--- config.mk ---
export PLATFORM = ihp-sg13g2
export DESIGN_NAME = pcileech_vfifo_in_arb
export DESIGN_NICKNAME = d
export VERILOG_FILES = /design/src/rtl/pcileech_vfifo_in_arb.sv
export SDC_FILE = /design/constraint.sdc
export NUM_CORES = 1
export LEC_CHECK = 0
export ABC_AREA = 1
export ABC_CLOCK_PERIOD_IN_PS = 2300
export BUFFER_PORTS_ARGS = -buffer_cell sg13g2_buf_2
export CORE_AREA = 35 35 322 325
export CTS_CLUSTER_DIAMETER = 40
export DETAILED_ROUTE_END_ITERATION = 8
export DIE_AREA = 0 0 357 360
export GPL_ROUTABILITY_DRIVEN = 0
export PLACE_DENSITY_LB_ADDON = 0.3
export SKIP_CTS_REPAIR_TIMING = 1
export SYNTH_ARGS = -nofsm -noshare
export SYNTH_HDL_FRONTEND = slang
export SYNTH_SLANG_ARGS = --single-unit
--- constraint.sdc ---
create_clock -name clk -period 2.3 [get_ports clk]
set_input_delay 0.23 -clock clk [delete_from_list [all_inputs] [get_ports clk]]
set_output_delay 0.23 -clock clk [all_outputs]
set_load 0.05 [all_outputs]
--- src/rtl/pcileech_vfifo_in_arb.sv ---
// Three-source round-robin packet arbiter feeding the virtual FIFO input.
// A granted source keeps the output until it sends a last beat or hits the
// per-grant beat limit; beats are forwarded one cycle after acceptance and
// at most every other cycle.
module pcileech_vfifo_in_arb #(
  parameter int unsigned MAX_BEATS = 64
) (
  input  logic         clk,
  input  logic         rst,
  input  logic [767:0] src_data,
  input  logic [2:0]   src_valid,
  input  logic [2:0]   src_last,
  output logic [2:0]   src_ready,
  output logic [255:0] out_data,
  output logic         out_valid,
  input  logic         out_ready,
  output logic [1:0]   gnt_idx,
  output logic         busy
);

  typedef enum logic {
    IDLE = 1'b0,
    LOCK = 1'b1
  } state_t;

  // Beat count value at which the current beat is the final one of the grant.
  localparam logic [7:0] LAST_BEAT = 8'(MAX_BEATS - 1);

  state_t       state_q;
  logic [1:0]   gnt_idx_q;
  logic [7:0]   beat_cnt_q;
  logic         out_valid_q;
  logic [255:0] out_data_q;

  logic [1:0]   rr_first;
  logic [1:0]   rr_second;
  logic [1:0]   rr_winner;
  logic [2:0]   grant_oh;
  logic         accept;
  logic         accept_last;
  logic [255:0] sel_data;

  // Round-robin pick: start one past the previous grant and wrap modulo 3.
  always_comb begin
    // NOTE: every signal written here gets a value on every path first,
    // otherwise an unassigned path would infer a latch.
    rr_first  = (gnt_idx_q == 2'd2) ? 2'd0 : gnt_idx_q + 2'd1;
    rr_second = (rr_first == 2'd2) ? 2'd0 : rr_first + 2'd1;
    rr_winner = gnt_idx_q;
    if (src_valid[rr_first]) begin
      rr_winner = rr_first;
    end else if (src_valid[rr_second]) begin
      rr_winner = rr_second;
    end
  end

  // Handshake toward the sources and data select of the granted source.
  always_comb begin
    grant_oh  = 3'b001 << gnt_idx_q;
    src_ready = 3'b000;
    // Ready is held low while a beat is still on the output so beats are
    // spaced at least one idle cycle apart, and during reset so nothing
    // accepted in the reset cycle can be lost silently.
    if (!rst && (state_q == LOCK) && out_ready && !out_valid_q) begin
      src_ready = grant_oh;
    end
    accept      = |(src_valid & src_ready);
    accept_last = |(src_valid & src_ready & src_last);
    case (gnt_idx_q)
      2'd0:    sel_data = src_data[255:0];
      2'd1:    sel_data = src_data[511:256];
      default: sel_data = src_data[767:512];
    endcase
  end

  // Grant FSM with registered output beat, grant index and beat counter.
  always_ff @(posedge clk) begin
    if (rst) begin
      state_q     <= IDLE;
      gnt_idx_q   <= 2'd2;
      beat_cnt_q  <= 8'd0;
      out_valid_q <= 1'b0;
      out_data_q  <= '0;
    end else begin
      // NOTE: state registers use non-blocking assignments so every register
      // sees the pre-edge values of the others, independent of statement order.
      out_valid_q <= accept;
      if (accept) begin
        out_data_q <= sel_data;
      end
      case (state_q)
        IDLE: begin
          if (|src_valid) begin
            gnt_idx_q  <= rr_winner;
            beat_cnt_q <= 8'd0;
            state_q    <= LOCK;
          end
        end
        LOCK: begin
          if (accept) begin
            beat_cnt_q <= beat_cnt_q + 8'd1;
            if (accept_last || (beat_cnt_q == LAST_BEAT)) begin
              state_q <= IDLE;
            end
          end
        end
        default: state_q <= IDLE;
      endcase
    end
  end

  assign out_data  = out_data_q;
  assign out_valid = out_valid_q;
  assign gnt_idx   = gnt_idx_q;
  assign busy      = (state_q == LOCK);

endmodule

[Word level (Yosys, flattened, before mapping)]
Cells that the tools add are included.
Cells by class
  add/subtract/negate cells: 3
  magnitude comparators: 2
  equality and inequality tests: 6
  shifts and indexed selects: 1
  mux-type cells: 17
  bitwise gates (word level): 3
  reduce and logical (&&, ||, !) cells: 13
Operators by type and width (count)
  case mux 256 bit (2 select lines): 1
  2-to-1 mux 8 bit: 2
  case mux 8 bit (2 select lines): 1
  OR reduction 3 bit: 3
  adder 8 x 1 -> 8 bit, second input constant: 1
  == test 8 x 6 -> 1 bit, second input constant: 1
  2-to-1 mux 2 bit: 4
  bitwise AND 3 bit: 2
  < comparator 2 x 3 -> 1 bit, second input constant: 2
  2-to-1 mux 1 bit: 5
  adder 2 x 1 -> 2 bit, second input constant: 2
  binary-select mux 1 bit (select 2 bit): 2
  == test 2 bit, second input constant: 2
  logical AND 1 bit: 3
  2-to-1 mux 3 bit: 1
  AND reduction 3 bit: 1
  << shifter 1 x 2 -> 3 bit, first input constant: 1
  == test 2 x 1 -> 1 bit, second input constant: 1
  zero test 1 bit: 2
  zero test 2 bit: 1
  != test 2 x 1 -> 1 bit, second input constant: 1
  != test 2 bit, second input constant: 1
  case mux 1 bit (2 select lines): 1
  AND reduction 2 bit: 1
  3 further kinds: 3
Storage, ports and cells
  bits in registers: 268
  bits of input ports: 777
  output and inout port bits: 263
  logic and storage cells: 50

[Longest topological paths before layout]
Gate-level depths: netlist of run 1.
  depth after elaboration: 12
  gate-level depth with buffers: 14
  depth with buffers taken out: 10

[Worst setup path after synthesis of run 1]
No wires, ideal clock.
  path kind: flip-flop to flip-flop
  from: register state_q (netlist: busy)
  to: register out_data_q[100] (netlist: out_data[100])
  setup time: 0.124 ns
  arrival time: 1.388 ns
  data required time: 2.176 ns
  path slack: 0.788 ns
  stages on the path, launching flop included: 15
  buffers on the path: 4
  clock period less this slack: 1.512 ns
  path through: dfrbpq_1 buf_8 nand2_2 inv_2 nand2_2 nor2_2 nand2_2 inv_2 nor2_2 inv_2 buf_8 buf_16 buf_8 o21ai_1 a21oi_1
On the way
  word-level cells in the longest chain between the ends: 6
RTL lines
  from (decl): line 29  | state_t state_q;
  from (signal assigned): line 79  | state_q <= IDLE;
  from (signal assigned): line 96  | state_q <= LOCK;
  from (signal assigned): line 103  | state_q <= IDLE;
  logical AND 1 bit (3 in a row): line 64  | if (!rst && (state_q == LOCK) && out_ready && !out_valid_q) begin
  2-to-1 mux 3 bit: line 64
  via src_ready[2]: line 13  | output logic [2:0] src_ready,
  bitwise AND 3 bit: line 67  | accept = |(src_valid & src_ready);
  OR reduction 3 bit: line 67
  to (signal assigned): line 89  | out_data_q <= sel_data;
  to (decl): line 33  | logic [255:0] out_data_q;
The timed path passes the listed nets, and every way through them passes these cells.
A chain may end at the register's enable or synchronous reset.

[Final worst setup path of run 1]
  from: register gnt_idx_q[1] (netlist: gnt_idx[1])
  to: output port gnt_idx[1]
RTL lines
  from (decl): line 30  | logic [1:0] gnt_idx_q;
  from (signal assigned): line 94  | gnt_idx_q <= rr_winner;
  to (decl): line 17  | output logic [1:0] gnt_idx,
No word-level cell between the ends.

==> results of run 1 <==
==> cell usage after synthesis (all sizes together) <==
| master | count |
|---|---|
| a22oi | 2 |
| inv | 80 |
| dfrbpq | 268 |
| nand2b | 2 |
| nor4 | 1 |
| tiehi | 1 |
| and2 | 193 |
| nand3 | 76 |
| nor2b | 4 |
| a221oi | 194 |
| o21ai | 260 |
| nand4 | 1 |
| a21oi | 269 |
| buf | 176 |
| a21o | 1 |
| nor2 | 13 |
| nor3 | 9 |
| nand2 | 211 |
==> worst reg2reg max path, delay by kind of cell (launching register included) <==
kind / cells / stage delay, ps
buf+inv: 5 / 1120
simple gates: 2 / 150
compound gates: 2 / 150
flops: 1 / 250
==> power groups by stage <==
stage / clock network (mW) / logic [mW] / registers [mW]
6_report: 7.86 / 2.19 / 6.67
3_5_place_dp: 0 / 2.15 / 6.71
3_3_place_gp: 0 / 2.12 / 6.71
4_1_cts: 7.90 / 2.16 / 6.67
2_1_floorplan: 0 / 0.808 / 7.01
5_1_grt: 8.15 / 2.34 / 6.68
==> registers in the layout, summed over array words and instances, names as in the netlist <==
name	cells
busy	1
out_valid	1
out_data	256
beat_cnt_q	8
gnt_idx	2
==> per-layer routing <==
metal	vias to the layer above	track usage (%)	routed length [um]
Metal1	9321	-	-
Metal2	8827	25.22	54930
Metal3	728	25.78	74150
Metal4	40	0.8059	5377
Metal5	-	0	552
==> cell usage in the layout (no fill, tap or decap), types with 2 or more instances in the layout <==
| master | n |
|---|---|
| a21oi_1 | 269 |
| a221oi_1 | 194 |
| a22oi_1 | 2 |
| and2_1 | 193 |
| buf_1 | 255 |
| buf_16 | 85 |
| buf_2 | 1055 |
| buf_8 | 15 |
| dfrbpq_1 | 268 |
| inv_1 | 86 |
| inv_2 | 11 |
| inv_4 | 5 |
| nand2_1 | 207 |
| nand2_2 | 4 |
| nand2b_1 | 2 |
| nand3_1 | 76 |
| nor2_1 | 10 |
| nor2_2 | 3 |
| nor2b_1 | 3 |
| nor3_1 | 9 |
| o21ai_1 | 260 |
| tiehi | 268 |
==> worst paths after layout <==
path                            slack [ps]  cells after the start             to
worst max register to register         490                      9   out_data[60]
worst min register to register         280                      2  out_data[234]
worst min-delay path                   100                      2           busy
worst max-delay path                   480                      5     gnt_idx[1]
==> cell families after synthesis <==
| family | count (synthesis) | synth area share (%) |
|---|---|---|
| compound gates | 726 | 27.94 |
| buf+inv | 256 | 8.543 |
| flops | 268 | 47.96 |
| other cells | 1 | 0.02651 |
| simple gates | 510 | 15.53 |
==> cell type report <==
cell class,count,area (um2),area share (%)
sequential,268,13130,30.37
multi-input combinational,1236,11900,27.54
timing repair buffer,1313,11480,26.57
clock buffer,98,4162,9.629
tie,268,1945,4.500
inverter,80,446.3,1.033
clock inverter,22,156.0,0.3610
==> stage by stage <==
stage	util (%)	std cells	hold WS, ps	instance area [um2]
2_1_floorplan	-	2028	283.0	29320
4_1_cts	53.21	3285	52.36	43220
6_report	53.21	3285	100.7	43220
3_3_place_gp	47.89	3165	274.0	38910
3_5_place_dp	47.89	3165	278.4	38910
5_1_grt	53.21	3285	4.741	43220
==> flow_summary.toml, run 1 <==
[timing]
setup_viol = 0
hold_viol_final = 0
fin_ws_ps = 479.6
fin_crit_ps = 1820
max_freq_ghz = 0.5493
setup_tns_ps = 0
rsz0062_at_grt = "no"
drv_fanout = 1
layout_worst_path_cycle_share_pct = 79.15
worst_pin_slew_ps = 426.1
final.setup_skew_ps = 17.07
drv_slew = 0
max_slew_margin_pct = 83.01

[detailed_routing]
vias = 18920
vias_per_cell = 5.758
drt_wl_total_mm = 135.0
drc = 0
drt_iter0_drc = 1337
wl_per_cell_um = 41.10
first_pass_iters = 4
antenna_left = 0

[power_and_ir_drop]
power.share.clock_pct = 47.0
p_comb_share_pct = 13.1
swShare_pct = 20.94
power_density_mw_per_mm2 = 386.9
p_leak_nw = 2686
internal_power_mw = 13.22
p_sw_mw = 3.502
irDropWorstVdd_v = 0.01612
share_seq_of_total_power_pct = 39.9
power.total_mw = 16.72

[critical_path]
cp.buffers_inverters = 5
end_kind = "output pin"
worstPathArrival_ps = 1590
r2r_start = "gnt_idx[1]"
cp_slowest_cell = "buf_1"
crit_family = "buffers and inverters"
cp-startpoint = "gnt_idx[1]"
path_cells = "buf_1 > buf_1 > buf_1 > buf_1 > buf_2"
required_ps = 2070
path_class = "flip-flop to output pin"
path_common_cell = "buf_1"
cp_max_fo = 8
slowest_delay_ps = 280
startpoint_type = "flip-flop"

[global_route]
groute.usage.overall_pct = 12.99
grt_pass1_vias = 19220
antenna_found_initial = 2
grt_pass1_wl_mm = 177.9
grt_max_degree = 17
overflow = 0

[synthesis]
yosys-top-cells-area = "dfrbpq_1, a221oi_1, a21oi_1, o21ai_1, and2_1"
syn_area_per_cell_um2 = 15.55
synthCells = 1761
ys_ff_latch = 268
yosysSeqAreaShare_pct = 47.96
synth_cell_types = 27
synth.cell_area_mm2 = 0.02738
synth.top_cell.area_share_pct = 47.96
synth.largest_area_cell = "dfrbpq_1"
ys_warn_count = 1

[final_layout]
fill_cells = 4664
syn2layout_area_growth_pct = 57.88
layout.nets = 4019
drive_above_1_share_pct = 35.92
antenna_cells = 0

[floorplan]
core_area_mm2 = 0.08124
die_h_um = 360
taps = 0
core.rowCount = 75
ios = 1040
die_area_mm2 = 0.1285
die_width_um = 357
initial_core_util_pct = 33.70

[placed_design]
pre_cts_ws_ps = 446.6
portBuffers = 1039
hpwl_mm = 120.5

[hold_path]
hold_path.class = "primary input to flip-flop"
worstHoldStart = "rst"

[outcome]
outcome = "finished, violations left"
violations = "fanout limit"

[clock_tree]
cts.path.max_buffers = 3
clkLatencyLatePin_ps = 320
path_clk_slew_ps = 20
cts_buffers = 75
h-tree-depth = 4
clock_sinks = 268
cts_tree = "built"
cts-root-buf = "buf_16"

[flow_run]
cap_violations = 0
No activity file was read; power rests on OpenSTA's default activity.
==> run 2: changes to the inputs <==
- ABC_CLOCK_PERIOD_IN_PS: 2300 -> 1600
- CORE_AREA: 35 35 322 325 -> 35 35 319 322
- DIE_AREA: 0 0 357 360 -> 0 0 354 357
- clock period: 2.3 -> 1.6 ns (I/O delays scaled with it)
==> run 2 against run 1 <==
  * Cell count rose by 0.33%
  * The run now ends clean
  * Clock-buffer cell count fell by 13
  * Critical endpoint is now out_data[231]
  * Die area down 1.7%
  * Combinational power increased by 46%
==> flow_summary.toml, run 2 (same netlist as run 1, synthesis figures left out) <==
[outcome]
outcome = "finished, final reports clean"

[detailed_routing]
first_pass_iters = 5
drc = 0
drt_iter0_drc = 1488
wl_per_cell_um = 40.47
drt_wl_total_mm = 133.4
vias = 18720
antenna_left = 0
vias_per_cell = 5.678

[final_layout]
fill_cells = 4602
final_area_mm2 = 0.04314
mostFrequentLayoutCells = "buf_2, a21oi_1, dfrbpq_1, tiehi, o21ai_1"
fin_util_pct = 53.64
syn2layout_area_growth_pct = 57.56
layout_commonest_cell = "buf_2"
drive_above_1_share_pct = 36.66
largest_reg_flops = 256
layout.nets = 4029

[hold_path]
hold_path.class = "primary input to flip-flop"
hold_path_depth = 2

[floorplan]
core_area_mm2 = 0.08042
initial_core_util_pct = 34.04
core.rowCount = 75
die_area_mm2 = 0.1264
die_h_um = 357
taps = 0
die_width_um = 354
ios = 1040

[critical_path]
r2r_start = "gnt_idx[1]"
crit_family = "buffers and inverters"
crit_path_end = "out_data[231]"
cp_slowest_cell = "a221oi_1"
worstReg2RegEnd = "out_data[231]"
ff2ff_setup_slack_ps = 50
worstPathArrival_ps = 1690
startpoint_type = "flip-flop"
path_cells = "nor2_1 > buf_8 > buf_2 > buf_8 > buf_1 > buf_1 > a221oi_1 > a21oi_1"
cp_max_fo = 8
rr_worst_depth = 8
slowest_delay_ps = 270
end_kind = "flip-flop"
required_ps = 1740
cp-startpoint = "gnt_idx[1]"
cp.buffers_inverters = 5
path_class = "flip-flop to flip-flop"
crit_cells = 8

[power_and_ir_drop]
p_leak_nw = 2640
irDropWorstVdd_v = 0.01958
swShare_pct = 21.18
p_comb_share_pct = 13.8
power_density_mw_per_mm2 = 533.9
share_seq_of_total_power_pct = 41.6
power.share.clock_pct = 44.6
internal_power_mw = 18.15
p_sw_mw = 4.877

[clock_tree]
path_clk_slew_ps = 20
cts-root-buf = "buf_16"
h-tree-depth = 3
clock_sinks = 268
cts_tree = "built"
clkLatencyLatePin_ps = 270
cts_buffers = 63
cts.path.max_buffers = 3

[global_route]
grt_pass1_wl_mm = 176.2
grt_max_degree = 9
overflow = 0
grt_pass1_vias = 19070
groute.usage.overall_pct = 13.07
antenna_found_initial = 1

[timing]
fin_crit_ps = 1545
final.setup_skew_ps = 5.539
hold_slack_ps = 80.72
setup_tns_ps = 0
setup_viol = 0
max_slew_margin_pct = 85.87
max_freq_ghz = 0.6470
drv_fanout = 0
worst_pin_slew_ps = 354.3
drv_slew = 0
fin_ws_ps = 54.51
hold_viol_final = 0
rsz0062_at_grt = "yes"
layout_worst_path_cycle_share_pct = 96.59

[placed_design]
place_area_mm2 = 0.03918
pre_cts_ws_ps = -17.73
portBuffers = 1039
hpwl_mm = 119.2

[flow_run]
cap_violations = 0
run 2: cell count changes in the layout (fill, tap and decap cells not counted):
cell / change
antennanp: +1
buf_1: -14
inv_1: -4
inv_2: +2
buf_4: +5
buf_2: +25
buf_16: -7
inv_4: +3
run 2: layout make-up:
type,instances,area [um2],area share (%)
Antenna cell,1,5.443,0.01262
Clock buffer,85,3703,8.585
Clock inverter,23,181.4,0.4206
Inverter,80,446.3,1.035
Multi-Input combinational cell,1236,11900,27.59
Sequential cell,268,13130,30.44
Tie cell,268,1945,4.509
Timing Repair Buffer,1335,11820,27.41
run 2: worst min path at each step:
stage	start	to	slack, ps
after floorplan	beat_cnt_q[3]	beat_cnt_q[3]	280
after global placement	out_data[72]	out_data[72]	280
after detailed placement	out_data[95]	out_data[95]	280
after CTS	rst	busy	40
after global routing	rst	busy	30
final	rst	busy	80
run 2: per-stage QoR:
stage	instances	power (mW)
global route	3296	23.60
floorplan	2028	11.24
global placement	3185	12.72
detailed placement	3185	12.77
CTS	3293	23.03
finish	3296	23.03
run 2: metal layers:
metal	share of wire (%)	up-vias	wire (um)	track usage, %
Metal1	-	9325	-	-
Metal2	41	8692	55260	25.98
Metal3	54	680	72430	25.52
Metal4	4.2	18	5574	0.7234
Metal5	0.085	-	114	0
run 2: power by group through the flow:
stage,combinational (mW),sequential (mW),clock (mW)
after CTS,3.14,9.57,10.3
after detailed placement,3.13,9.64,0
after global routing,3.42,9.59,10.6
final,3.19,9.58,10.3
after global placement,3.09,9.63,0
after floorplan,1.16,10.1,0
==> run 3: changes to the inputs <==
- REMOVE_ABC_BUFFERS: default -> 1
==> run 3 against run 2 <==
  * The flow now finishes with violations (fanout limit)
  * Final area grew 0.96%
  * Fmax increased by 3.5%
  * Combinational power barely moved
  * Critical path depth increased by 1
  * Clock power up 7%
  * Sequential share of layout area fell by 0.29 points
  * Cell count increased by 0.97%
  * Via count grew 4.1%
  * Global-route usage increased by 1.5 points
  * Highest routed layer unchanged
==> flow_summary.toml, run 3 (same netlist as run 1, synthesis figures left out) <==
[timing]
rsz0062_at_grt = "yes"
hold_viol_final = 0
drv_fanout = 1
fin_crit_ps = 1493
fin_ws_ps = 107.1
hold_slack_ps = 89.78
setup_viol = 0
max_slew_margin_pct = 87.68
max_freq_ghz = 0.6698
final.setup_skew_ps = 8.538
worst_pin_slew_ps = 309.0
layout_worst_path_cycle_share_pct = 93.31
drv_slew = 0

[detailed_routing]
first_pass_iters = 5
drc = 0
drt_wl_total_mm = 147.6
vias = 19480
antenna_left = 0
drt_iter0_drc = 1404
vias_per_cell = 5.853
wl_per_cell_um = 44.36

[global_route]
antenna_found_initial = 0
groute.usage.overall_pct = 14.53
grt_pass1_vias = 19840
grt_max_degree = 17
grt_pass1_wl_mm = 192.7
overflow = 0

[placed_design]
portBuffers = 1039
pre_cts_ws_ps = 58.69
hpwl_mm = 131.7

[floorplan]
die_area_mm2 = 0.1264
ios = 1040
core_area_mm2 = 0.08042
initial_core_util_pct = 34.04
die_width_um = 354
taps = 0
die_h_um = 357
core.rowCount = 75

[power_and_ir_drop]
power_density_mw_per_mm2 = 545.8
p_leak_nw = 2615
irDropWorstVdd_v = 0.01744

[clock_tree]
clock_sinks = 268
clkLatencyLatePin_ps = 310
path_clk_slew_ps = 20
cts_buffers = 81
cts-root-buf = "buf_16"
h-tree-depth = 4
cts.path.max_buffers = 3
cts_tree = "built"

[critical_path]
required_ps = 1790
path_class = "flip-flop to flip-flop"
rr_worst_depth = 9
end_kind = "flip-flop"
worstPathArrival_ps = 1680
startpoint_type = "flip-flop"
cp_max_fo = 8

[final_layout]
layout_commonest_cell = "buf_2"
largest_reg_flops = 256
syn2layout_area_growth_pct = 59.07
drive_above_1_share_pct = 36.43
mostFrequentLayoutCells = "buf_2, a21oi_1, dfrbpq_1, tiehi, buf_1"
fill_cells = 4599
layout.nets = 4061
fin_util_pct = 54.15

[hold_path]
hold_path_depth = 3
hold_path.class = "primary input to flip-flop"

[outcome]
violations = "fanout limit"
outcome = "finished, violations left"

[flow_run]
cap_violations = 0
run 3: cell types whose count changed in the layout (fill, tap and decap cells not counted), sizes merged:
cell         delta
inv            +13
dlygate4sd3     +1
buf            +18
run 3: critical path, stage by stage (launching register included):
cell and delay [ps]:
dfrbpq_1 220, buf_2 150, buf_1 140, buf_1 190, buf_1 170, buf_2 150, nand2_1 100, nand3_1 80
o21ai_1 70, a21oi_1 80
run 3: final cells by class:
cell class | instances | area [um2] | share of cell area [%]
diodes | 1 | 5.443 | 0.01250
clock buffers | 90 | 3930 | 9.024
clock inverters | 36 | 263.1 | 0.6041
inverters | 80 | 446.3 | 1.025
multi-input cells | 1236 | 11900 | 27.33
flip-flops and latches | 268 | 13130 | 30.15
tie cells | 268 | 1945 | 4.466
repair buffers | 1349 | 11930 | 27.39
run 3: power by group:
part,internal (mW),switching (mW)
clock network,7.94,3.08
registers,9.47,0.117
logic,1.22,1.93
total,18.6,5.13
run 3: through the flow:
| stage | TNS, ps | cell area (um2) | std cells | power, mW |
|---|---|---|---|---|
| 6_report | 0 | 43550 | 3328 | 23.77 |
| 5_1_grt | -2.599 | 43540 | 3327 | 24.30 |
| 4_1_cts | -9.298 | 43470 | 3324 | 23.69 |
| 3_5_place_dp | 0 | 39270 | 3198 | 12.72 |
| 3_3_place_gp | 0 | 39260 | 3196 | 12.68 |
| 2_1_floorplan | -2487690 | 27420 | 1852 | 11.37 |
run 3: final timing paths:
path | startpoint | slack, ps | end
worst min register to register | out_data[151] | 280 | out_data[151]
worst max register to register | gnt_idx[1] | 110 | out_data[96]
worst max-delay path | gnt_idx[1] | 110 | out_data[96]
worst min-delay path | src_data[459] | 90 | out_data[203]
run 3: routing by layer:
layer	vias up	wire length (um)	track usage [%]
Metal1	9398	-	-
Metal2	9283	59110	27.73
Metal3	770	83060	29.53
Metal4	28	4996	0.4413
Metal5	-	456	0.05611
